This run uses the ASAP7 PDK with modified .lib files. The gates' delay, capacitance and power values were changed, so the results differ from those of the original ASAP7. The other PDK files (.lef, .gds, wire RC) are unchanged.

## src/rtl/fifo_pkt_reader_pkg.sv

```systemverilog
// ============================================================================
// Module      : fifo_pkt_reader_pkg
// Description : Shared types and default constants for the FIFO packet reader.
// Revision    : 1.0  initial release
// ============================================================================
`default_nettype none

package fifo_pkt_reader_pkg;

    localparam int c_DEF_WIDTH       = 9;
    localparam int c_DEF_MAX_PKT_LEN = 256;
    localparam int c_DEF_LEN_WIDTH   = 9;
    localparam int c_FLAG_BIT        = c_DEF_WIDTH - 1;

    typedef enum logic [1:0] {
        ST_SOP     = 2'd0,
        ST_BODY    = 2'd1,
        ST_DISCARD = 2'd2
    } state_t;

    function automatic logic [15:0] sat_inc16(input logic [15:0] v);
        return (v == 16'hFFFF) ? v : v + 16'd1;
    endfunction

endpackage

`default_nettype wire

```

## src/rtl/fifo_pkt_skid2.sv

```systemverilog
// ============================================================================
// Module      : fifo_pkt_skid2
// Description : Two-entry {data,last} skid buffer; the head entry drives the
//               registered valid/ready output stream.
// Revision    : 1.0  initial release
// ============================================================================
`default_nettype none

module fifo_pkt_skid2 #(
    parameter int DW = 8
) (
    input  logic          i_clk,
    input  logic          i_reset,
    input  logic          i_push,
    input  logic [DW-1:0] i_data,
    input  logic          i_last,
    input  logic          i_ready,
    output logic [DW-1:0] o_data,
    output logic          o_last,
    output logic          o_valid,
    output logic [1:0]    o_count
);

    logic [DW-1:0] r_head_data;
    logic [DW-1:0] r_tail_data;
    logic          r_head_last;
    logic          r_tail_last;
    logic          r_valid;
    logic [1:0]    r_count;
    logic          w_pop;

    assign w_pop = r_valid && i_ready;

    always_ff @(posedge i_clk) begin
        if (i_reset) begin
            r_head_data <= '0;
            r_tail_data <= '0;
            r_head_last <= 1'b0;
            r_tail_last <= 1'b0;
            r_valid     <= 1'b0;
            r_count     <= 2'd0;
        end else begin
            case (r_count)
                2'd0: begin
                    if (i_push) begin
                        r_head_data <= i_data;
                        r_head_last <= i_last;
                        r_valid     <= 1'b1;
                        r_count     <= 2'd1;
                    end
                end
                2'd1: begin
                    case ({i_push, w_pop})
                        2'b11: begin
                            r_head_data <= i_data;
                            r_head_last <= i_last;
                        end
                        2'b10: begin
                            r_tail_data <= i_data;
                            r_tail_last <= i_last;
                            r_count     <= 2'd2;
                        end
                        2'b01: begin
                            r_valid <= 1'b0;
                            r_count <= 2'd0;
                        end
                        default: ;
                    endcase
                end
                default: begin
                    // The reader never pushes while full, so only a pop matters here.
                    if (w_pop) begin
                        r_head_data <= r_tail_data;
                        r_head_last <= r_tail_last;
                        r_count     <= 2'd1;
                    end
                end
            endcase
        end
    end

    assign o_data  = r_head_data;
    assign o_last  = r_head_last;
    assign o_valid = r_valid;
    assign o_count = r_count;

endmodule

`default_nettype wire

```

## src/rtl/fifo_pkt_reader.sv

```systemverilog
// ============================================================================
// Module      : fifo_pkt_reader
// Description : Pops a FWFT FIFO, splits payload/EOP flag, enforces a maximum
//               packet length. Optional stats: FIFO_PKT_READER_STATS_EN.
// Revision    : 1.0  initial release
// ============================================================================
`default_nettype none

module fifo_pkt_reader
    import fifo_pkt_reader_pkg::*;
#(
    parameter int WIDTH       = c_DEF_WIDTH,
    parameter int MAX_PKT_LEN = c_DEF_MAX_PKT_LEN,
    parameter int LEN_WIDTH   = c_DEF_LEN_WIDTH
) (
    input  logic                 i_clk,
    input  logic                 i_reset,
    input  logic [WIDTH-1:0]     i_fifo_dout,
    input  logic                 i_fifo_empty,
    output logic                 o_fifo_read,
    output logic [WIDTH-2:0]     o_out_data,
    output logic                 o_out_last,
    output logic                 o_out_valid,
    input  logic                 i_out_ready,
    output logic [LEN_WIDTH-1:0] o_pkt_len,
    output logic                 o_pkt_done,
    output logic                 o_over_len,
    output logic                 o_idle,
    output logic [15:0]          o_pkt_count,
    output logic [15:0]          o_drop_count
);

    localparam int                   c_FLAG      = WIDTH - 1;
    localparam logic [LEN_WIDTH-1:0] c_TRUNC_CNT = LEN_WIDTH'(MAX_PKT_LEN - 1);

    state_t               r_state;
    logic [LEN_WIDTH-1:0] r_in_cnt;
    logic [LEN_WIDTH-1:0] r_out_cnt;
    logic [LEN_WIDTH-1:0] r_pkt_len;
    logic                 r_pkt_done;
    logic                 r_over_len;

    logic                 w_pop;
    logic                 w_store;
    logic                 w_flag;
    logic                 w_trunc;
    logic                 w_hs;
    logic [1:0]           w_skid_count;

    assign w_flag  = i_fifo_dout[c_FLAG];
    assign w_pop   = !i_reset && !i_fifo_empty &&
                     ((r_state == ST_DISCARD) || (w_skid_count < 2'd2));
    assign w_store = w_pop && (r_state != ST_DISCARD);
    // The MAX_PKT_LEN-th byte without an EOP flag closes the packet early.
    assign w_trunc = w_store && (r_state == ST_BODY) && !w_flag && (r_in_cnt == c_TRUNC_CNT);
    assign w_hs    = o_out_valid && i_out_ready;

    always_ff @(posedge i_clk) begin
        if (i_reset) begin
            r_state    <= ST_SOP;
            r_in_cnt   <= '0;
            r_over_len <= 1'b0;
        end else begin
            r_over_len <= w_trunc;
            if (w_pop) begin
                case (r_state)
                    ST_SOP: begin
                        if (!w_flag) begin
                            r_in_cnt <= LEN_WIDTH'(1);
                            r_state  <= ST_BODY;
                        end
                    end
                    ST_BODY: begin
                        if (w_flag || w_trunc) begin
                            r_in_cnt <= '0;
                            r_state  <= w_flag ? ST_SOP : ST_DISCARD;
                        end else begin
                            r_in_cnt <= r_in_cnt + 1'b1;
                        end
                    end
                    ST_DISCARD: begin
                        if (w_flag) begin
                            r_state <= ST_SOP;
                        end
                    end
                    default: r_state <= ST_SOP;
                endcase
            end
        end
    end

    always_ff @(posedge i_clk) begin
        if (i_reset) begin
            r_out_cnt  <= '0;
            r_pkt_len  <= '0;
            r_pkt_done <= 1'b0;
        end else begin
            r_pkt_done <= w_hs && o_out_last;
            if (w_hs) begin
                if (o_out_last) begin
                    r_pkt_len <= r_out_cnt + 1'b1;
                    r_out_cnt <= '0;
                end else begin
                    r_out_cnt <= r_out_cnt + 1'b1;
                end
            end
        end
    end

    fifo_pkt_skid2 #(
        .DW (WIDTH - 1)
    ) u_skid (
        .i_clk   (i_clk),
        .i_reset (i_reset),
        .i_push  (w_store),
        .i_data  (i_fifo_dout[c_FLAG-1:0]),
        .i_last  (w_flag || w_trunc),
        .i_ready (i_out_ready),
        .o_data  (o_out_data),
        .o_last  (o_out_last),
        .o_valid (o_out_valid),
        .o_count (w_skid_count)
    );

`ifdef FIFO_PKT_READER_STATS_EN
    logic [15:0] r_pkt_count;
    logic [15:0] r_drop_count;

    always_ff @(posedge i_clk) begin
        if (i_reset) begin
            r_pkt_count  <= '0;
            r_drop_count <= '0;
        end else begin
            if (w_hs && o_out_last) begin
                r_pkt_count <= sat_inc16(r_pkt_count);
            end
            if (w_pop && (r_state == ST_DISCARD)) begin
                r_drop_count <= sat_inc16(r_drop_count);
            end
        end
    end

    assign o_pkt_count  = r_pkt_count;
    assign o_drop_count = r_drop_count;
`else
    assign o_pkt_count  = 16'd0;
    assign o_drop_count = 16'd0;
`endif

    assign o_fifo_read = w_pop;
    assign o_pkt_len   = r_pkt_len;
    assign o_pkt_done  = r_pkt_done;
    assign o_over_len  = r_over_len;
    assign o_idle      = (r_state == ST_SOP) && (w_skid_count == 2'd0);

endmodule

`default_nettype wire

```

## config.mk

```make
export PLATFORM = asap7
export DESIGN_NAME = fifo_pkt_reader
export DESIGN_NICKNAME = d
export VERILOG_FILES = /design/src/rtl/fifo_pkt_reader_pkg.sv /design/src/rtl/fifo_pkt_skid2.sv /design/src/rtl/fifo_pkt_reader.sv
export SDC_FILE = /design/constraint.sdc
export NUM_CORES = 1
export LEC_CHECK = 0
export ABC_AREA = 1
export BUFFER_PORTS_ARGS = -buffer_cell BUFx4_ASAP7_75t_R
export CAP_MARGIN = 10
export CORE_AREA = 1.5 1.5 10.3 10.5
export CORNER = TC
export CTS_CLUSTER_DIAMETER = 30
export DETAILED_ROUTE_END_ITERATION = 16
export DIE_AREA = 0 0 11.8 12
export PLACE_DENSITY = 0.82
export SLEW_MARGIN = 20
export SYNTH_ARGS = -nofsm -noshare
export SYNTH_HDL_FRONTEND = slang
export SYNTH_SLANG_ARGS = --single-unit
export TC_NLDM_LIB_FILES = /design/modified/asap7sc7p5t_AO_RVT_TT_nldm_211120.lib /design/modified/asap7sc7p5t_INVBUF_RVT_TT_nldm_220122.lib /design/modified/asap7sc7p5t_OA_RVT_TT_nldm_211120.lib /design/modified/asap7sc7p5t_SIMPLE_RVT_TT_nldm_211120.lib /design/modified/asap7sc7p5t_SEQ_RVT_TT_nldm_220123.lib
```

## constraint.sdc

```tcl
# times in ps, capacitances in fF
create_clock -name i_clk -period 530 [get_ports i_clk]
set_input_delay 106 -clock i_clk [delete_from_list [all_inputs] [get_ports i_clk]]
set_output_delay 106 -clock i_clk [all_outputs]
set_load 1 [all_outputs]
```

## asap7_excerpts/config.mk

```make
# Excerpt of asap7/config.mk
# The design's config.mk overrides what is set with ?=.
export DONT_USE_CELLS          = *x1p*_ASAP7* *xp*_ASAP7*
export DONT_USE_CELLS          += SDF* ICG*
export IO_PLACER_H             ?= M4
export IO_PLACER_V             ?= M5
export PLACE_DENSITY ?= 0.60
export MIN_ROUTING_LAYER       ?= M2
export MIN_CLK_ROUTING_LAYER   ?= M4
export MAX_ROUTING_LAYER       ?= M7
```

## asap7_excerpts/tech.lef

```lef
# Excerpt of asap7/lef/asap7_tech_1x_201209.lef
LAYER M1
  TYPE ROUTING ;
  DIRECTION VERTICAL ;
  PITCH 0.036 ;
  WIDTH 0.018 ;
END M1
LAYER M2
  TYPE ROUTING ;
  DIRECTION HORIZONTAL ;
  WIDTH 0.018 ;
  PITCH 0.045 0.036 ;
END M2
LAYER M3
  TYPE ROUTING ;
  DIRECTION VERTICAL ;
  PITCH 0.036 ;
  WIDTH 0.018 ;
END M3
LAYER M4
  TYPE ROUTING ;
  DIRECTION HORIZONTAL ;
  PITCH 0.048 ;
  WIDTH 0.024 ;
END M4
LAYER M5
  TYPE ROUTING ;
  DIRECTION VERTICAL ;
  PITCH 0.048 ;
  WIDTH 0.024 ;
END M5
LAYER M6
  TYPE ROUTING ;
  DIRECTION HORIZONTAL ;
  PITCH 0.064 ;
  WIDTH 0.032 ;
END M6
LAYER M7
  TYPE ROUTING ;
  DIRECTION VERTICAL ;
  PITCH 0.064 ;
  WIDTH 0.032 ;
  TYPE ROUTING ;
  DIRECTION VERTICAL ;
END M7
# Excerpt of asap7/lef/asap7sc7p5t_28_R_1x_220121a.lef
SITE asap7sc7p5t
  CLASS CORE ;
  SIZE 0.054 BY 0.270 ;
END asap7sc7p5t
```

## asap7_excerpts/setRC.tcl

```tcl
# Excerpt of asap7/setRC.tcl
# Resistance in kohm and capacitance in fF, per um of wire. Final timing uses extracted values instead.
set_layer_rc -layer M2 -resistance 4.62311E-02 -capacitance 1.84542E-01
set_layer_rc -layer M3 -resistance 3.63251E-02 -capacitance 1.53955E-01
set_layer_rc -layer M4 -resistance 2.03083E-02 -capacitance 1.89434E-01
set_layer_rc -layer M5 -resistance 1.93005E-02 -capacitance 1.71593E-01
set_layer_rc -layer M6 -resistance 1.18619E-02 -capacitance 1.76146E-01
set_layer_rc -layer M7 -resistance 1.25311E-02 -capacitance 1.47030E-01
set_wire_rc -signal -resistance 3.23151E-02 -capacitance 1.73323E-01
set_wire_rc -clock -resistance 5.13971E-02 -capacitance 1.44549E-01
```

## asap7_excerpts/modified/cells.lib

```liberty
/* Modified .lib (not the original ASAP7 values) */
/* Excerpt of the modified library that the flow read. Cells: for some kinds of gate, the type with
   the most total area after synthesis of the first run. It also covers part of the worst setup path
   after synthesis of the first run. Delay tables are given for some arcs of that path, cut to the
   rows and columns near its slews and loads. Where several tables fit an arc's edges, the slowest
   sets its delay; tables that set no delay on this path are left out. Further tables are examples,
   with their first few index points only. Units and nominal conditions, the same in each file, are
   given once. Other cells, attributes and tables are omitted. */
/* /design/modified/asap7sc7p5t_AO_RVT_TT_nldm_211120.lib (modified) */
library (asap7sc7p5t_AO_RVT_TT_nldm_211120) {
  delay_model : table_lookup;
  capacitive_load_unit (1,ff);
  leakage_power_unit : "1pW";
  time_unit : "1ps";
  voltage_unit : "1V";
  nom_voltage : 0.7;
  lu_table_template (delay_template_7x7_x1) {
    variable_1 : input_net_transition;
    variable_2 : total_output_net_capacitance;
  }
  cell (AO21x1_ASAP7_75t_R) {
    area : 0.08748;
    leakage_power () {
      value : 112.84;
    }
    pin (Y) {
      direction : output;
      function : "(A1 * A2) + (B)";
      timing () {
        related_pin : "A1";
        timing_sense : positive_unate;
        timing_type : combinational;
        cell_fall (delay_template_7x7_x1) {
          index_1 ("40, 80, 160");
          index_2 ("0.72, 1.44");
          values ( \
            "56.548, 62.4696", \
            "70.734, 76.9064", \
            "90.627, 97.1967" \
          );
        }
      }
    }
    pin (A1) {
      direction : input;
      capacitance : 0.567145;
    }
    pin (A2) {
      direction : input;
      capacitance : 0.58142;
    }
    pin (B) {
      direction : input;
      capacitance : 0.582152;
    }
  }
}
/* /design/modified/asap7sc7p5t_INVBUF_RVT_TT_nldm_220122.lib (modified) */
library (asap7sc7p5t_INVBUF_RVT_TT_nldm_211120) {
  lu_table_template (delay_template_7x7_x1) {
    variable_1 : input_net_transition;
    variable_2 : total_output_net_capacitance;
  }
  power_lut_template (power_template_7x7_x1) {
    variable_1 : input_transition_time;
    variable_2 : total_output_net_capacitance;
  }
  cell (BUFx2_ASAP7_75t_R) {
    area : 0.0729;
    leakage_power () {
      value : 64.1202;
    }
    pin (Y) {
      direction : output;
      function : "A";
      internal_power () {
        related_pin : "A";
        rise_power (power_template_7x7_x1) {
          index_1 ("5, 10");
          index_2 ("1.44, 2.88");
          values ( \
            "0.206814, 0.216704", \
            "0.202476, 0.211545" \
          );
        }
      }
    }
    pin (A) {
      direction : input;
      capacitance : 0.480851;
    }
  }
  cell (BUFx4f_ASAP7_75t_R) {
    area : 0.11664;
    pin (Y) {
      direction : output;
      function : "A";
      timing () {
        related_pin : "A";
        timing_sense : positive_unate;
        timing_type : combinational;
        cell_fall (delay_template_7x7_x1) {
          index_1 ("5, 10, 20");
          index_2 ("2.88, 5.76, 11.52, 23.04");
          values ( \
            "20.8944, 24.4991, 30.6853, 42.2195", \
            "23.0482, 26.5359, 32.7484, 44.2812", \
            "27.2998, 30.8696, 37.0667, 48.5436" \
          );
        }
      }
    }
    pin (A) {
      direction : input;
      capacitance : 0.903771;
    }
  }
  cell (INVx1_ASAP7_75t_R) {
    area : 0.04374;
    leakage_power () {
      value : 30.1837;
    }
    pin (Y) {
      direction : output;
      function : "!A";
      internal_power () {
        related_pin : "A";
        rise_power (power_template_7x7_x1) {
          index_1 ("5, 10, 20");
          index_2 ("0.72, 1.44");
          values ( \
            "0.086319, 0.0885775", \
            "0.0825283, 0.084659", \
            "0.0811991, 0.082546" \
          );
        }
      }
    }
    pin (A) {
      direction : input;
      capacitance : 0.694319;
    }
  }
  cell (INVx2_ASAP7_75t_R) {
    area : 0.05832;
    pin (Y) {
      direction : output;
      function : "!A";
      timing () {
        related_pin : "A";
        timing_sense : negative_unate;
        timing_type : combinational;
        cell_rise (delay_template_7x7_x1) {
          index_1 ("20, 40, 80");
          index_2 ("1.44, 2.88");
          values ( \
            "14.1705, 18.9686", \
            "19.0322, 25.7069", \
            "25.6319, 34.8705" \
          );
        }
      }
    }
    pin (A) {
      direction : input;
      capacitance : 1.33595;
    }
  }
}
/* /design/modified/asap7sc7p5t_OA_RVT_TT_nldm_211120.lib (modified) */
library (asap7sc7p5t_OA_RVT_TT_nldm_211120) {
  lu_table_template (delay_template_7x7_x1) {
    variable_1 : input_net_transition;
    variable_2 : total_output_net_capacitance;
  }
  cell (OAI21x1_ASAP7_75t_R) {
    area : 0.11664;
    leakage_power () {
      value : 75.6459;
    }
    pin (Y) {
      direction : output;
      function : "(!A1 * !A2) + (!B)";
      timing () {
        related_pin : "B";
        timing_sense : negative_unate;
        timing_type : combinational;
        when : "(!A1 * A2)";
        cell_fall (delay_template_7x7_x1) {
          index_1 ("10, 20, 40");
          index_2 ("5.76, 11.52");
          values ( \
            "30.53, 50.9519", \
            "34.457, 55.1059", \
            "42.9806, 63.4724" \
          );
        }
      }
    }
    pin (A1) {
      direction : input;
      capacitance : 0.934416;
    }
    pin (A2) {
      direction : input;
      capacitance : 0.800097;
    }
    pin (B) {
      direction : input;
      capacitance : 1.05058;
    }
  }
}
/* /design/modified/asap7sc7p5t_SIMPLE_RVT_TT_nldm_211120.lib (modified) */
library (asap7sc7p5t_SIMPLE_RVT_TT_nldm_211120) {
  lu_table_template (delay_template_7x7_x1) {
    variable_1 : input_net_transition;
    variable_2 : total_output_net_capacitance;
  }
  cell (AND3x1_ASAP7_75t_R) {
    area : 0.08748;
    leakage_power () {
      value : 98.7448;
    }
    pin (Y) {
      direction : output;
      function : "(A * B * C)";
      timing () {
        related_pin : "A";
        timing_sense : positive_unate;
        timing_type : combinational;
        cell_rise (delay_template_7x7_x1) {
          index_1 ("5, 10, 20");
          index_2 ("0.72, 1.44, 2.88");
          values ( \
            "39.6448, 46.4909, 58.1991", \
            "41.9902, 48.9219, 60.4956", \
            "47.1778, 53.9103, 65.598" \
          );
        }
      }
    }
    pin (A) {
      direction : input;
      capacitance : 0.57796;
    }
    pin (B) {
      direction : input;
      capacitance : 0.541955;
    }
    pin (C) {
      direction : input;
      capacitance : 0.541244;
    }
  }
  cell (NAND2x1_ASAP7_75t_R) {
    area : 0.08748;
    leakage_power () {
      value : 49.2672;
    }
    pin (Y) {
      direction : output;
      function : "(!A) + (!B)";
    }
    pin (A) {
      direction : input;
      capacitance : 0.81195;
    }
    pin (B) {
      direction : input;
      capacitance : 0.812071;
    }
  }
  cell (NAND2x2_ASAP7_75t_R) {
    area : 0.1458;
    pin (Y) {
      direction : output;
      function : "(!A) + (!B)";
      timing () {
        related_pin : "B";
        timing_sense : negative_unate;
        timing_type : combinational;
        cell_fall (delay_template_7x7_x1) {
          index_1 ("20, 40");
          index_2 ("5.76, 11.52, 23.04");
          values ( \
            "27.7159, 40.4249, 66.1957", \
            "36.1739, 51.0379, 76.6644" \
          );
        }
      }
    }
    pin (A) {
      direction : input;
      capacitance : 1.57608;
    }
    pin (B) {
      direction : input;
      capacitance : 1.67241;
    }
  }
  cell (NOR2x1_ASAP7_75t_R) {
    area : 0.08748;
    leakage_power () {
      value : 41.0314;
    }
    pin (Y) {
      direction : output;
      function : "(!A * !B)";
    }
    pin (A) {
      direction : input;
      capacitance : 1.12152;
    }
    pin (B) {
      direction : input;
      capacitance : 1.13924;
    }
  }
  cell (NOR2x2_ASAP7_75t_R) {
    area : 0.1458;
    pin (Y) {
      direction : output;
      function : "(!A * !B)";
      timing () {
        related_pin : "B";
        timing_sense : negative_unate;
        timing_type : combinational;
        cell_rise (delay_template_7x7_x1) {
          index_1 ("10, 20");
          index_2 ("1.44, 2.88");
          values ( \
            "17.0125, 22.1422", \
            "21.3765, 27.5372" \
          );
        }
      }
    }
    pin (A) {
      direction : input;
      capacitance : 2.16248;
    }
    pin (B) {
      direction : input;
      capacitance : 2.29693;
    }
  }
  cell (OR3x1_ASAP7_75t_R) {
    area : 0.08748;
    leakage_power () {
      value : 74.0899;
    }
    pin (Y) {
      direction : output;
      function : "(A) + (B) + (C)";
    }
    pin (A) {
      direction : input;
      capacitance : 0.627;
    }
    pin (B) {
      direction : input;
      capacitance : 0.586246;
    }
    pin (C) {
      direction : input;
      capacitance : 0.586549;
    }
  }
  cell (OR3x2_ASAP7_75t_R) {
    area : 0.10206;
    pin (Y) {
      direction : output;
      function : "(A) + (B) + (C)";
      timing () {
        related_pin : "A";
        timing_sense : positive_unate;
        timing_type : combinational;
        cell_fall (delay_template_7x7_x1) {
          index_1 ("40, 80");
          index_2 ("1.44, 2.88, 5.76");
          values ( \
            "50.1222, 54.9887, 62.7932", \
            "61.9553, 66.9487, 74.9706" \
          );
        }
      }
    }
    pin (A) {
      direction : input;
      capacitance : 0.626948;
    }
    pin (B) {
      direction : input;
      capacitance : 0.584179;
    }
    pin (C) {
      direction : input;
      capacitance : 0.615298;
    }
  }
  cell (TIELOx1_ASAP7_75t_R) {
    area : 0.04374;
    leakage_power () {
      value : 0.894019;
    }
    pin (L) {
      direction : output;
      function : "0";
    }
  }
  cell (XNOR2x2_ASAP7_75t_R) {
    area : 0.16038;
    leakage_power () {
      value : 125.365;
    }
    pin (Y) {
      direction : output;
      function : "(A * B) + (!A * !B)";
      timing () {
        related_pin : "A";
        timing_sense : positive_unate;
        timing_type : combinational;
        when : "B";
        cell_rise (delay_template_7x7_x1) {
          index_1 ("5, 10, 20");
          index_2 ("1.44, 2.88");
          values ( \
            "35.0802, 41.0005", \
            "36.9299, 42.8494", \
            "40.5313, 46.4312" \
          );
        }
      }
    }
    pin (A) {
      direction : input;
      capacitance : 0.719765;
    }
    pin (B) {
      direction : input;
      capacitance : 0.695858;
    }
  }
}
/* /design/modified/asap7sc7p5t_SEQ_RVT_TT_nldm_220123.lib (modified) */
library (asap7sc7p5t_SEQ_RVT_TT_nldm_220123) {
  lu_table_template (delay_template_7x7) {
    variable_1 : input_net_transition;
    variable_2 : total_output_net_capacitance;
  }
  power_lut_template (passive_power_template_7x1) {
    variable_1 : input_transition_time;
  }
  cell (DFFHQNx1_ASAP7_75t_R) {
    area : 0.2916;
    leakage_power () {
      value : 158.519;
    }
    pin (QN) {
      direction : output;
      function : "IQN";
      timing () {
        related_pin : "CLK";
        timing_sense : non_unate;
        timing_type : rising_edge;
        cell_rise (delay_template_7x7) {
          index_1 ("5, 10, 20");
          index_2 ("0.72, 1.44");
          values ( \
            "52.5119, 57.9695", \
            "54.4447, 59.9085", \
            "58.094, 63.5593" \
          );
        }
      }
    }
    pin (CLK) {
      direction : input;
      capacitance : 0.365547;
      internal_power () {
        when : "(!D * !QN)";
        fall_power (passive_power_template_7x1) {
          index_1 ("5, 10");
          values ( \
            "0.608267, 0.604629" \
          );
        }
      }
    }
    pin (D) {
      direction : input;
      capacitance : 0.430293;
    }
    ff (IQN,IQNN) {
      clocked_on : "CLK";
      next_state : "!D";
    }
  }
}
```

# results with the modified .lib
Use of the excerpt's cells after synthesis of the first run
Instances and area: DFFHQNx1 (count 52, total area 15.163 µm²); BUFx2 (count 43, total area 3.135 µm²); INVx1 (count 71, total area 3.106 µm²); AO21x1 (count 31, total area 2.712 µm²); NAND2x1 (count 30, total area 2.624 µm²); OAI21x1 (count 22, total area 2.566 µm²); OR3x1 (count 21, total area 1.837 µm²); NOR2x1 (count 20, total area 1.750 µm²); XNOR2x2 (count 5, total area 0.802 µm²); NOR2x2 (count 4, total area 0.583 µm²); NAND2x2 (count 2, total area 0.292 µm²); INVx2 (count 4, total area 0.233 µm²); BUFx4f (count 1, total area 0.117 µm²); OR3x2 (count 1, total area 0.102 µm²); AND3x1 (count 1, total area 0.087 µm²); TIELOx1 (count 1, total area 0.044 µm²); types not in the excerpt (12) (count 64, total area 7.159 µm²); total (count 373, total area 42.311 µm²).

Cell delays on the worst setup path before layout of the first run
Ideal clock, no wire load.

Path kind: input port to flip-flop. Arrival at the input port: 106.0 ps.

Arc by arc: BUFx4f (timing arc A to Y, edges fall to fall, input slew 0.0 ps, load capacitance 5.79 fF, cell delay 22.5 ps); NOR2x2 (timing arc B to Y, edges fall to rise, input slew 17.1 ps, load capacitance 1.63 fF, cell delay 20.9 ps); OAI21x1 (timing arc B to Y, edges rise to fall, input slew 24.6 ps, load capacitance 8.08 fF, cell delay 44.7 ps); OR3x2 (timing arc A to Y, edges fall to fall, input slew 69.9 ps, load capacitance 5.66 fF, cell delay 71.6 ps); INVx2 (timing arc A to Y, edges fall to rise, input slew 35.4 ps, load capacitance 1.67 fF, cell delay 18.9 ps); NAND2x2 (timing arc B to Y, edges rise to fall, input slew 21.1 ps, load capacitance 7.88 fF, cell delay 32.9 ps); AO21x1 (timing arc A1 to Y, edges fall to fall, input slew 51.3 ps, load capacitance 1.33 fF, cell delay 65.7 ps); INVx2 (timing arc A to Y, edges fall to rise, input slew 28.0 ps, load capacitance 0.43 fF, cell delay 12.2 ps).

Data arrival time: 395.5 ps. Data required time: 507.1 ps. Path slack: 111.6 ps.

# results with the modified .lib
==> impl_metrics.json, run 1 <==
{
  "yosysWarnings": 1,
  "grt_max_degree": 21,
  "first_pass_iters": 4,
  "dr.first_iter.drc_count": 53,
  "grt_pass1_wl_um": 1140,
  "cp_slowest_cell": "DFFHQNx1",
  "p_comb_frac": 0.173,
  "cp_slowest_stage_delay_ps": 90,
  "cp-start-kind": "flop",
  "synth_area_um2": 42.3,
  "clock_path_buffers": 2,
  "clockRootBuffer": "BUFx2",
  "p_int_w": 0.000175,
  "grt_setup_unrepaired": "no",
  "grt_pass1_vias": 2562,
  "ys_seq_area_frac": 0.358,
  "fin_crit_sh": 0.832,
  "ir_drop_v": 0.00144,
  "die-height_um": 12,
  "drc": 0,
  "leakagePower_nw": 25.7,
  "gp_congestion": 0.520,
  "cts_tree": "built",
  "tightestPinTransition_ps": 131,
  "rr_worst_depth": 8,
  "grt-ovfl-total": 0,
  "cpMostUsedCell": "INVx3",
  "timing.critical_path.buf_inv": 3,
  "crit_family": "flip-flops",
  "finClkSkew_ps": 6.18,
  "row_count": 32,
  "setup_tns_ps": 0,
  "seq_power_share": 0.577,
  "avgSynthCellArea_um2": 0.113,
  "wl_per_cell_um": 1.50,
  "port_buffers": 35,
  "final-instance-count-excl-fill": 464,
  "vias_per_cell": 5.83,
  "clk_latency_ps": 65,
  "cts_inserted_buffers": 5,
  "cts.sinks": 52,
  "cap_violations": 0,
  "post-route-util": 0.613,
  "cts_setup_buffers": 0,
  "maxSlewHeadroom": 0.591,
  "drt-total-wl_um": 695,
  "vias": 2707,
  "syn_inst": 373,
  "ant_nets": 0,
  "path_cells": "INVx3 -> NOR2x2 -> OAI21x1 -> INVx3 -> BUFx4",
  "path_depth": 5,
  "p_clk_frac": 0.250,
  "period_needed_ps": 441,
  "dp_slack_ps": 58.0,
  "switching_share": 0.232,
  "ys_ff_latch": 52,
  "critPathArrivalTime_ps": 335,
  "fillers": 411,
  "cts_resized": 0,
  "fmax_ghz": 2.27,
  "syn2layout_area_growth_pct": 9.44,
  "hpwlAfterDp_um": 551,
  "slew_viol_final": 0,
  "layout_setup_ws_ps": 89.2,
  "start_util": 0.560,
  "track_usage": 0.0599,
  "path_class": "reg -> out",
  "pin_count": 68,
  "finalNetCount": 412,
  "crit_path_end_kind": "primary output",
  "hold_path.class": "reg -> reg",
  "path_max_fanout": 8,
  "ys_types": 28,
  "clk_pin_slew_ps": 46,
  "die-area_um2": 142,
  "drive_gt1_frac": 0.250,
  "status": "completed",
  "cp.required_ps": 424,
  "dp.cells": 456,
  "fp.coreArea_um2": 75.6,
  "p_total_w": 0.000228,
  "mostFrequentLayoutCells": "INVx1 (71), DFFHQNx1 (52), BUFx4 (35)",
  "layout_commonest_cell": "INVx1",
  "diodes": 0,
  "power.switching_w": 0.0000528,
  "power_density_nw_per_um2": 4920,
  "setup_viol": 0,
  "whs_path_depth": 1,
  "h-tree-depth": 2,
  "die_width_um": 11.8,
  "hold_violations": 0,
  "hold_buffers": 0
}
[final timing paths]
check,startpoint,end,slack [ps]
max,r_state[0],o_fifo_read,89
min,u_skid.r_tail_data[5],u_skid.r_tail_data[5],72
max reg2reg,r_state[0],u_skid.o_count[1],113
min reg2reg,u_skid.r_tail_data[5],u_skid.r_tail_data[5],72
[kinds of logic after synthesis]
logic type	synth area share
buffers and inverters	0.177
flip-flops	0.358
XOR/XNOR	0.0386
AND/OR/NAND/NOR	0.195
other	0.00103
AO/OA/AOI/OAI	0.230
[routing by layer]
layer	part of all wire	vias to the layer above	track usage	wire length [µm]
M1	-	1147	-	-
M2	0.39	1374	0.135	274
M3	0.46	152	0.113	317
M4	0.11	34	0.0245	73
M5	0.042	0	0.0209	29
M6	0	0	0	0
M7	0	-	0	0
[area by class of cell]
type	instances	area [µm²]	share of cell area
clock buffer	7	0.714	0.0154
clock inverter	1	0.0583	0.00126
inverter	78	3.56	0.0768
multi-input combinational	191	19.6	0.424
sequential	52	15.2	0.327
tap	64	1.87	0.0403
tie	32	1.40	0.0302
timing repair buffer	39	3.92	0.0847
[sequential cells by signal, summed over array words and instances (netlist names)]
register / flops
r_out_cnt: 9
u_skid.r_tail_data: 8
u_skid.o_last: 1
u_skid.o_valid: 1
r_in_cnt: 9
u_skid.o_count: 2
o_pkt_done: 1
u_skid.o_data: 8
u_skid.r_tail_last: 1
r_state: 2
o_pkt_len: 9
o_over_len: 1
[synth_stat cells]
library cell,number,share of area
DFFHQNx1,52,0.36
OAI22x1,6,0.021
BUFx2,43,0.074
OA211x2,9,0.025
AND3x1,1,0.0021
OR5x1,1,0.0028
BUFx4f,1,0.0028
AOI21x1,6,0.017
XNOR2x2,5,0.019
XNOR2x1,2,0.0083
XOR2x2,3,0.011
INVx3,3,0.0052
INVx1,71,0.073
OR3x1,21,0.043
OR3x2,1,0.0024
TIELOx1,1,0.0010
NAND2x2,2,0.0069
OR2x2,4,0.0083
OA21x2,18,0.043
NOR2x1,20,0.041
NOR2x2,4,0.014
AO21x1,31,0.064
INVx2,4,0.0055
NAND2x1,30,0.062
OAI21x1,22,0.061
BUFx3,6,0.012
BUFx6f,1,0.0034
OR4x1,5,0.012
[metrics by stage]
| stage | area, µm² | hold WS, ps |
|---|---|---|
| final | 46.3 | 72.0 |
| after CTS | 46.3 | 72.2 |
| after floorplan | 43.7 | 70.2 |
| after detailed placement | 45.5 | 73.2 |
| after global placement | 45.5 | 72.4 |
| after global routing | 46.3 | 73.4 |
[power by group through the flow]
stage	Combinational, W	Sequential, W	Clock, W
after global placement	0.0000391	0.000137	0
after global routing	0.0000418	0.000132	0.0000606
final	0.0000394	0.000132	0.0000570
after floorplan	0.0000341	0.000137	0
after CTS	0.0000396	0.000132	0.0000575
after detailed placement	0.0000395	0.000137	0
[worst register-to-register path, stage delays in order, from the launching register on]
cell      delay (ps)
DFFHQNx1          91
INVx3             24
NOR2x2            28
OAI21x1           49
OR3x2             77
INVx2             23
NAND2x2           35
AO21x1            68
INVx2             13
Note: power is estimated with default switching activity, not from simulation.
==> run 2, diff against run 1 <==
Settings changed: ABC_AREA 1 to 0, PLACE_DENSITY 0.82 to 0.8.
Clock period 530 ps to 440 ps, I/O delays scaled along.
# results with the modified .lib
==> run 2 against run 1 <==
  * Count of clock-buffer cells in the layout unchanged
  * Wire length down 5.2%
  * Combinational power rose by 9.1%
  * Largest power group unchanged
  * Clock skew down 0.81 ps
  * Final cell count decreased by 8.8%
  * Via count fell by 3.2%
  * Setup slack worse by 68 ps
  * Sequential power grew 20%
  * Sequential cell count is the same
  * Utilization fell by 3.1 points
==> impl_metrics.json, run 2 <==
{
  "cap_violations": 0,
  "path_class": "reg -> out",
  "synth-main-ff-cell": "DFFHQNx1",
  "first_pass_iters": 3,
  "leakagePower_nw": 25.5,
  "fin_crit_sh": 0.952,
  "syn_inst": 348,
  "rr_worst_depth": 5,
  "pin_count": 68,
  "finalNetCount": 371,
  "h-tree-depth": 2,
  "start_util": 0.542,
  "hold_buffers": 0,
  "grt_pass1_vias": 2546,
  "path_cells": "BUFx4f -> AO21x1 -> AND2x2 -> BUFx4",
  "status": "completed",
  "timing.critical_path.buf_inv": 2,
  "synth.area.top_cells": "DFFHQNx1 (37%), BUFx2 (13%), NAND2x1 (7.9%), OA211x2 (5.7%), AO21x1 (5.3%)",
  "cp-start-kind": "flop",
  "maxSlewHeadroom": 0.691,
  "finClkSkew_ps": 5.38,
  "row_count": 32,
  "power_density_nw_per_um2": 6030,
  "cp.required_ps": 352,
  "final-instance-count-excl-fill": 423,
  "grt-ovfl-total": 0,
  "yosysWarnings": 1,
  "slew_viol_final": 0,
  "gp_congestion": 0.486,
  "ir_drop_v": 0.00161,
  "die_width_um": 11.8,
  "clk_latency_ps": 64,
  "dr.first_iter.drc_count": 91,
  "clk_pin_slew_ps": 45,
  "hold_path.class": "in -> reg",
  "fmax_ghz": 2.39,
  "wl_m2_um": 257,
  "m3WireLength_um": 297,
  "ys_seq_area_frac": 0.370,
  "vias_per_cell": 6.19,
  "cts.sinks": 52,
  "clock_path_buffers": 2,
  "wl_per_cell_um": 1.56,
  "crit_path_end_kind": "primary output",
  "drt-total-wl_um": 659,
  "dp.cells": 415,
  "yosysMostFrequentCell": "BUFx2",
  "p_total_w": 0.000265,
  "crit_family": "buffers and inverters",
  "synth_top_area_frac": 0.370,
  "cp_slowest_cell": "DFFHQNx1",
  "setup_tns_ps": 0,
  "synth.largest_area_cell": "DFFHQNx1",
  "whs_path_depth": 2,
  "reg2reg_from": "r_in_cnt[1]",
  "mostFrequentLayoutCells": "DFFHQNx1 (52), INVx1 (37), NAND2x1 (37)",
  "setup_viol": 0,
  "track_usage": 0.0576,
  "layout_commonest_cell": "DFFHQNx1",
  "r2r_slack_ps": 33,
  "ant_nets": 0,
  "die-area_um2": 142,
  "async_flop_share": 0,
  "tightestPinTransition_ps": 98.8,
  "grt_setup_unrepaired": "no",
  "grt_pass1_wl_um": 1140,
  "synthTopCellsByCount": "BUFx2 (71), DFFHQNx1 (52), INVx1 (37), NAND2x1 (37), AO21x1 (25)",
  "hold_end": "u_skid.r_tail_data[7]",
  "period_needed_ps": 419,
  "wl_m4_um": 70,
  "hpwlAfterDp_um": 507,
  "hold_violations": 0,
  "clockRootBuffer": "BUFx2",
  "critPathArrivalTime_ps": 331,
  "r2r-end": "u_skid.o_last",
  "vias": 2620,
  "die-height_um": 12,
  "diodes": 0,
  "post-route-util": 0.582,
  "synth_area_um2": 41.0,
  "avgSynthCellArea_um2": 0.118,
  "cts_inserted_buffers": 5,
  "ys_types": 30,
  "cp_slowest_stage_delay_ps": 75,
  "path_max_fanout": 28,
  "min_from": "i_fifo_dout[7]",
  "drive_gt1_frac": 0.270,
  "drc": 0,
  "grt_max_degree": 29,
  "syn2layout_area_growth_pct": 7.29,
  "ys_ff_latch": 52,
  "port_buffers": 35,
  "fp.coreArea_um2": 75.6,
  "cts_tree": "built"
}
## run 2: cell count changes in the layout (fill, tap and decap cells not counted), sizes merged, moves of 6 or more
cell   delta
OA211    +11
INV      -41
OAI21    -17
AO21      -6
NOR2      -8
BUF       +6
AND2      +9
AND3      +7
OR3       -7
OA21     -15
## run 2: logic make-up (layout without fill, tap and decap cells)
logic type | count (synthesis) | count (layout) | share of synthesized area
XOR/XNOR | 7 | 7 | 0.0274
buffers and inverters | 110 | 90 | 0.171
other | 1 | 32 | 0.00107
AO/OA/AOI/OAI | 73 | 73 | 0.196
AND/OR/NAND/NOR | 105 | 105 | 0.234
flip-flops | 52 | 52 | 0.370
## run 2: how the worst max path moves through the flow
stage | start | endpoint | slack, ps | depth (start not counted)
final | u_skid.o_count[1] | o_fifo_read | 21 | 4
after floorplan | i_reset | u_skid.o_data[7] | 20 | 9
after global placement | i_reset | u_skid.o_data[3] | 31 | 7
after CTS | u_skid.o_count[1] | o_fifo_read | 8 | 4
after global routing | u_skid.o_count[1] | o_fifo_read | 7 | 4
after detailed placement | i_reset | u_skid.o_data[3] | 27 | 7
## run 2: report_power, final
| group | internal, W | switching (W) |
|---|---|---|
| combinational | 0.0000237 | 0.0000192 |
| sequential | 0.000154 | 0.00000422 |
| clock | 0.0000281 | 0.0000360 |
## run 2: timing repair
item / in CTS / in global routing
setup endpoints to repair: 0 / 1
gates resized for setup: 0 / 2
setup buffers: 0 / 0
## run 2: per-stage QoR
stage	worst slack (ps)	instance area, µm²	hold slack, ps
finish	21.1	44.0	66.2
global route	7.01	44.0	58.5
CTS	8.19	44.0	63.7
detailed placement	26.9	43.3	86.8
global placement	31.0	43.3	82.3
floorplan	20.3	42.4	79.4
## run 2: cell type report
| class | instances | area [µm²] |
|---|---|---|
| inverters | 37 | 1.62 |
| fillers | 421 | 31.6 |
| tie cells | 32 | 1.40 |
| repair buffers | 45 | 4.48 |
| clock inverters | 1 | 0.0583 |
| clock buffers | 7 | 0.642 |
| flip-flops and latches | 52 | 15.2 |
| multi-input cells | 185 | 18.8 |
| well taps | 64 | 1.87 |
## run 2: layer usage
layer | GRT usage | share of wire | vias up
M6 | 0 | 0 | 0
M2 | 0.128 | 0.39 | 1356
M3 | 0.108 | 0.45 | 138
M1 | - | - | 1091
M7 | 0 | 0 | -
M5 | 0.0192 | 0.050 | 0
M4 | 0.0273 | 0.11 | 35
==> run 3, diff against run 2 <==
Settings changed: CORE_AREA 1.5 1.5 10.3 10.5 to 1.5 1.5 10.7 10.9, DIE_AREA 0 0 11.8 12 to 0 0 12.2 12.4, PLACE_DENSITY 0.8 to 0.78.
Clock period 440 ps to 350 ps, I/O delays scaled along.
# results with the modified .lib
==> run 3 against run 2 <==
  * The run now ends with setup timing unresolved
  * Sequential power rose by 25%
  * Sequential cell count did not move
  * First-iteration DRC count fell by 41%
  * Combinational power rose by 52%
  * Non-clock buffer count rose by 34
  * Worst hold slack got worse by 22 ps
  * Utilization fell by 0.98 points
  * Power rose by 30%
  * Largest cell class unchanged
  * Highest routed layer unchanged
==> impl_metrics.json, run 3 (synthesis gave the netlist of run 2 again) <==
{
  "leakagePower_nw": 29.8,
  "clockRootBuffer": "BUFx2",
  "gp_congestion": 0.519,
  "drc": 0,
  "setup_viol": 5,
  "layout_setup_ws_ps": -12.4,
  "first_pass_iters": 4,
  "crit_path_end_kind": "flop",
  "violations": "setup timing",
  "cts.sinks": 52,
  "layout_commonest_cell": "DFFHQNx1",
  "die_width_um": 12.2,
  "pin_count": 68,
  "reg2reg_from": "r_in_cnt[3]",
  "path_max_fanout": 3,
  "maxSlewHeadroom": 0.690,
  "cp.required_ps": 399,
  "diodes": 0,
  "whs_path_depth": 2,
  "grt_max_degree": 26,
  "path_cells": "OR4x1 -> OR5x1 -> OR5x2 -> AND5x2 -> AOI221x1",
  "critPathArrivalTime_ps": 411,
  "cap_violations": 0,
  "die-area_um2": 151,
  "vias_per_cell": 6.16,
  "r2r-end": "u_skid.r_tail_last",
  "grt_pass1_wl_um": 1210,
  "row_count": 34,
  "track_usage": 0.0595,
  "finalInstanceArea_um2": 48.2,
  "mostFrequentLayoutCells": "DFFHQNx1 (52), NAND2x1 (37), INVx1 (34), BUFx4 (34), BUFx3 (33)",
  "crit_family": "simple AND/OR/NAND/NOR gates",
  "placed_cell_area_um2": 45.9,
  "hpwlAfterDp_um": 548,
  "die-height_um": 12.4,
  "critPathLaunch": "r_in_cnt[3]",
  "cts_tree": "built",
  "timing.critical_path.buf_inv": 0,
  "fp.coreArea_um2": 84.3,
  "grt_setup_unrepaired": "yes",
  "vias": 2838,
  "finalNetCount": 405,
  "post-route-util": 0.572,
  "clk_latency_ps": 68,
  "fillers": 460,
  "hold_buffers": 0,
  "port_buffers": 35,
  "cp_slowest_cell": "DFFHQNx1",
  "clk_pin_slew_ps": 49,
  "cp-start-kind": "flop",
  "path_depth": 5,
  "cts_inserted_buffers": 5,
  "slew_viol_final": 0,
  "wl_per_cell_um": 1.63,
  "dr.first_iter.drc_count": 54,
  "path_class": "reg -> reg",
  "clock_path_buffers": 2,
  "finClkSkew_ps": 6.92,
  "start_util": 0.487,
  "r2r_slack_ps": -12,
  "hold_violations": 0,
  "period_needed_ps": 362,
  "fin_crit_sh": 1.04,
  "power_density_nw_per_um2": 7180,
  "status": "complete, but fails checks",
  "drt-total-wl_um": 751,
  "hold_path.class": "in -> reg",
  "rr_worst_depth": 5,
  "ant_nets": 0,
  "syn2layout_area_growth_pct": 17.6,
  "tightestPinTransition_ps": 99.2,
  "grt_pass1_vias": 2750,
  "fmax_ghz": 2.76,
  "ir_drop_v": 0.00236,
  "cp-endpoint": "u_skid.r_tail_last",
  "grt-ovfl-total": 0,
  "drive_gt1_frac": 0.349,
  "cp_slowest_stage_delay_ps": 70,
  "h-tree-depth": 2
}
## run 3: cell types whose count changed in the layout (fill, tap and decap cells not counted), moves of 2 or more
cell    before  now
AND2x4       0    2
INVx2        1    3
INVx1       37   34
BUFx3        9   33
AND2x2       9    7
BUFx6f       0    7
BUFx4f       1    3
## run 3: layout make-up
cell class | count | area [µm²] | area share
sequential | 52 | 15.2 | 0.314
inverter | 37 | 1.69 | 0.0351
clock buffer | 6 | 0.569 | 0.0118
clock inverter | 2 | 0.131 | 0.00272
tie | 32 | 1.40 | 0.0290
tap | 68 | 1.98 | 0.0411
multi-input combinational | 185 | 19.1 | 0.396
timing repair buffer | 79 | 8.19 | 0.170
## run 3: timing repair
item,CTS,global route
setup buffers,7,2
cloned,1,0
setup endpoints to repair,4,29
pin swaps,5,10
gates resized for setup,7,14
## run 3: worst min path at each step
stage                   startpoint               endpoint  slack, ps
CTS                 i_fifo_dout[4]  u_skid.r_tail_data[4]         44
global route        i_fifo_dout[4]  u_skid.r_tail_data[4]         38
finish              i_fifo_dout[4]  u_skid.r_tail_data[4]         45
global placement      o_pkt_len[3]           o_pkt_len[3]         83
detailed placement    o_pkt_len[3]           o_pkt_len[3]         82
floorplan             o_pkt_len[3]           o_pkt_len[3]         79
## run 3: stage by stage
stage	instances	setup WS [ps]	power, W	TNS, ps	hold slack, ps
after floorplan	379	-27.8	0.000262	-146	79.4
after global placement	443	-23.3	0.000266	-427	82.7
after detailed placement	443	-25.1	0.000267	-450	82.2
after CTS	459	-6.79	0.000345	-16.0	44.1
after global routing	461	-21.8	0.000357	-110	38.3
final	461	-12.4	0.000346	-39.1	44.5
## run 3: where the power goes
group	leakage [nW]	switching [W]	total (W)	internal [W]
registers	7.91	0.00000448	0.000198	0.000194
logic	21.5	0.0000274	0.0000655	0.0000380
clock network	0.380	0.0000494	0.0000824	0.0000330
## run 3: routing by layer
layer / wire length, µm / share of wire / up-vias / GRT usage
M2: 274 / 0.36 / 1478 / 0.123
M4: 70 / 0.093 / 42 / 0.0249
M5: 39 / 0.052 / 0 / 0.0175
M1: - / - / 1159 / -
M7: 0 / 0 / - / 0
M6: 0 / 0 / 0 / 0
M3: 366 / 0.49 / 159 / 0.124
## run 3: worst register-to-register path, stage delays in order, from the launching register on
cell	delay (ps)
DFFHQNx1	70
OR4x1	54
OR5x1	63
OR5x2	68
AND5x2	58
AOI221x1	32
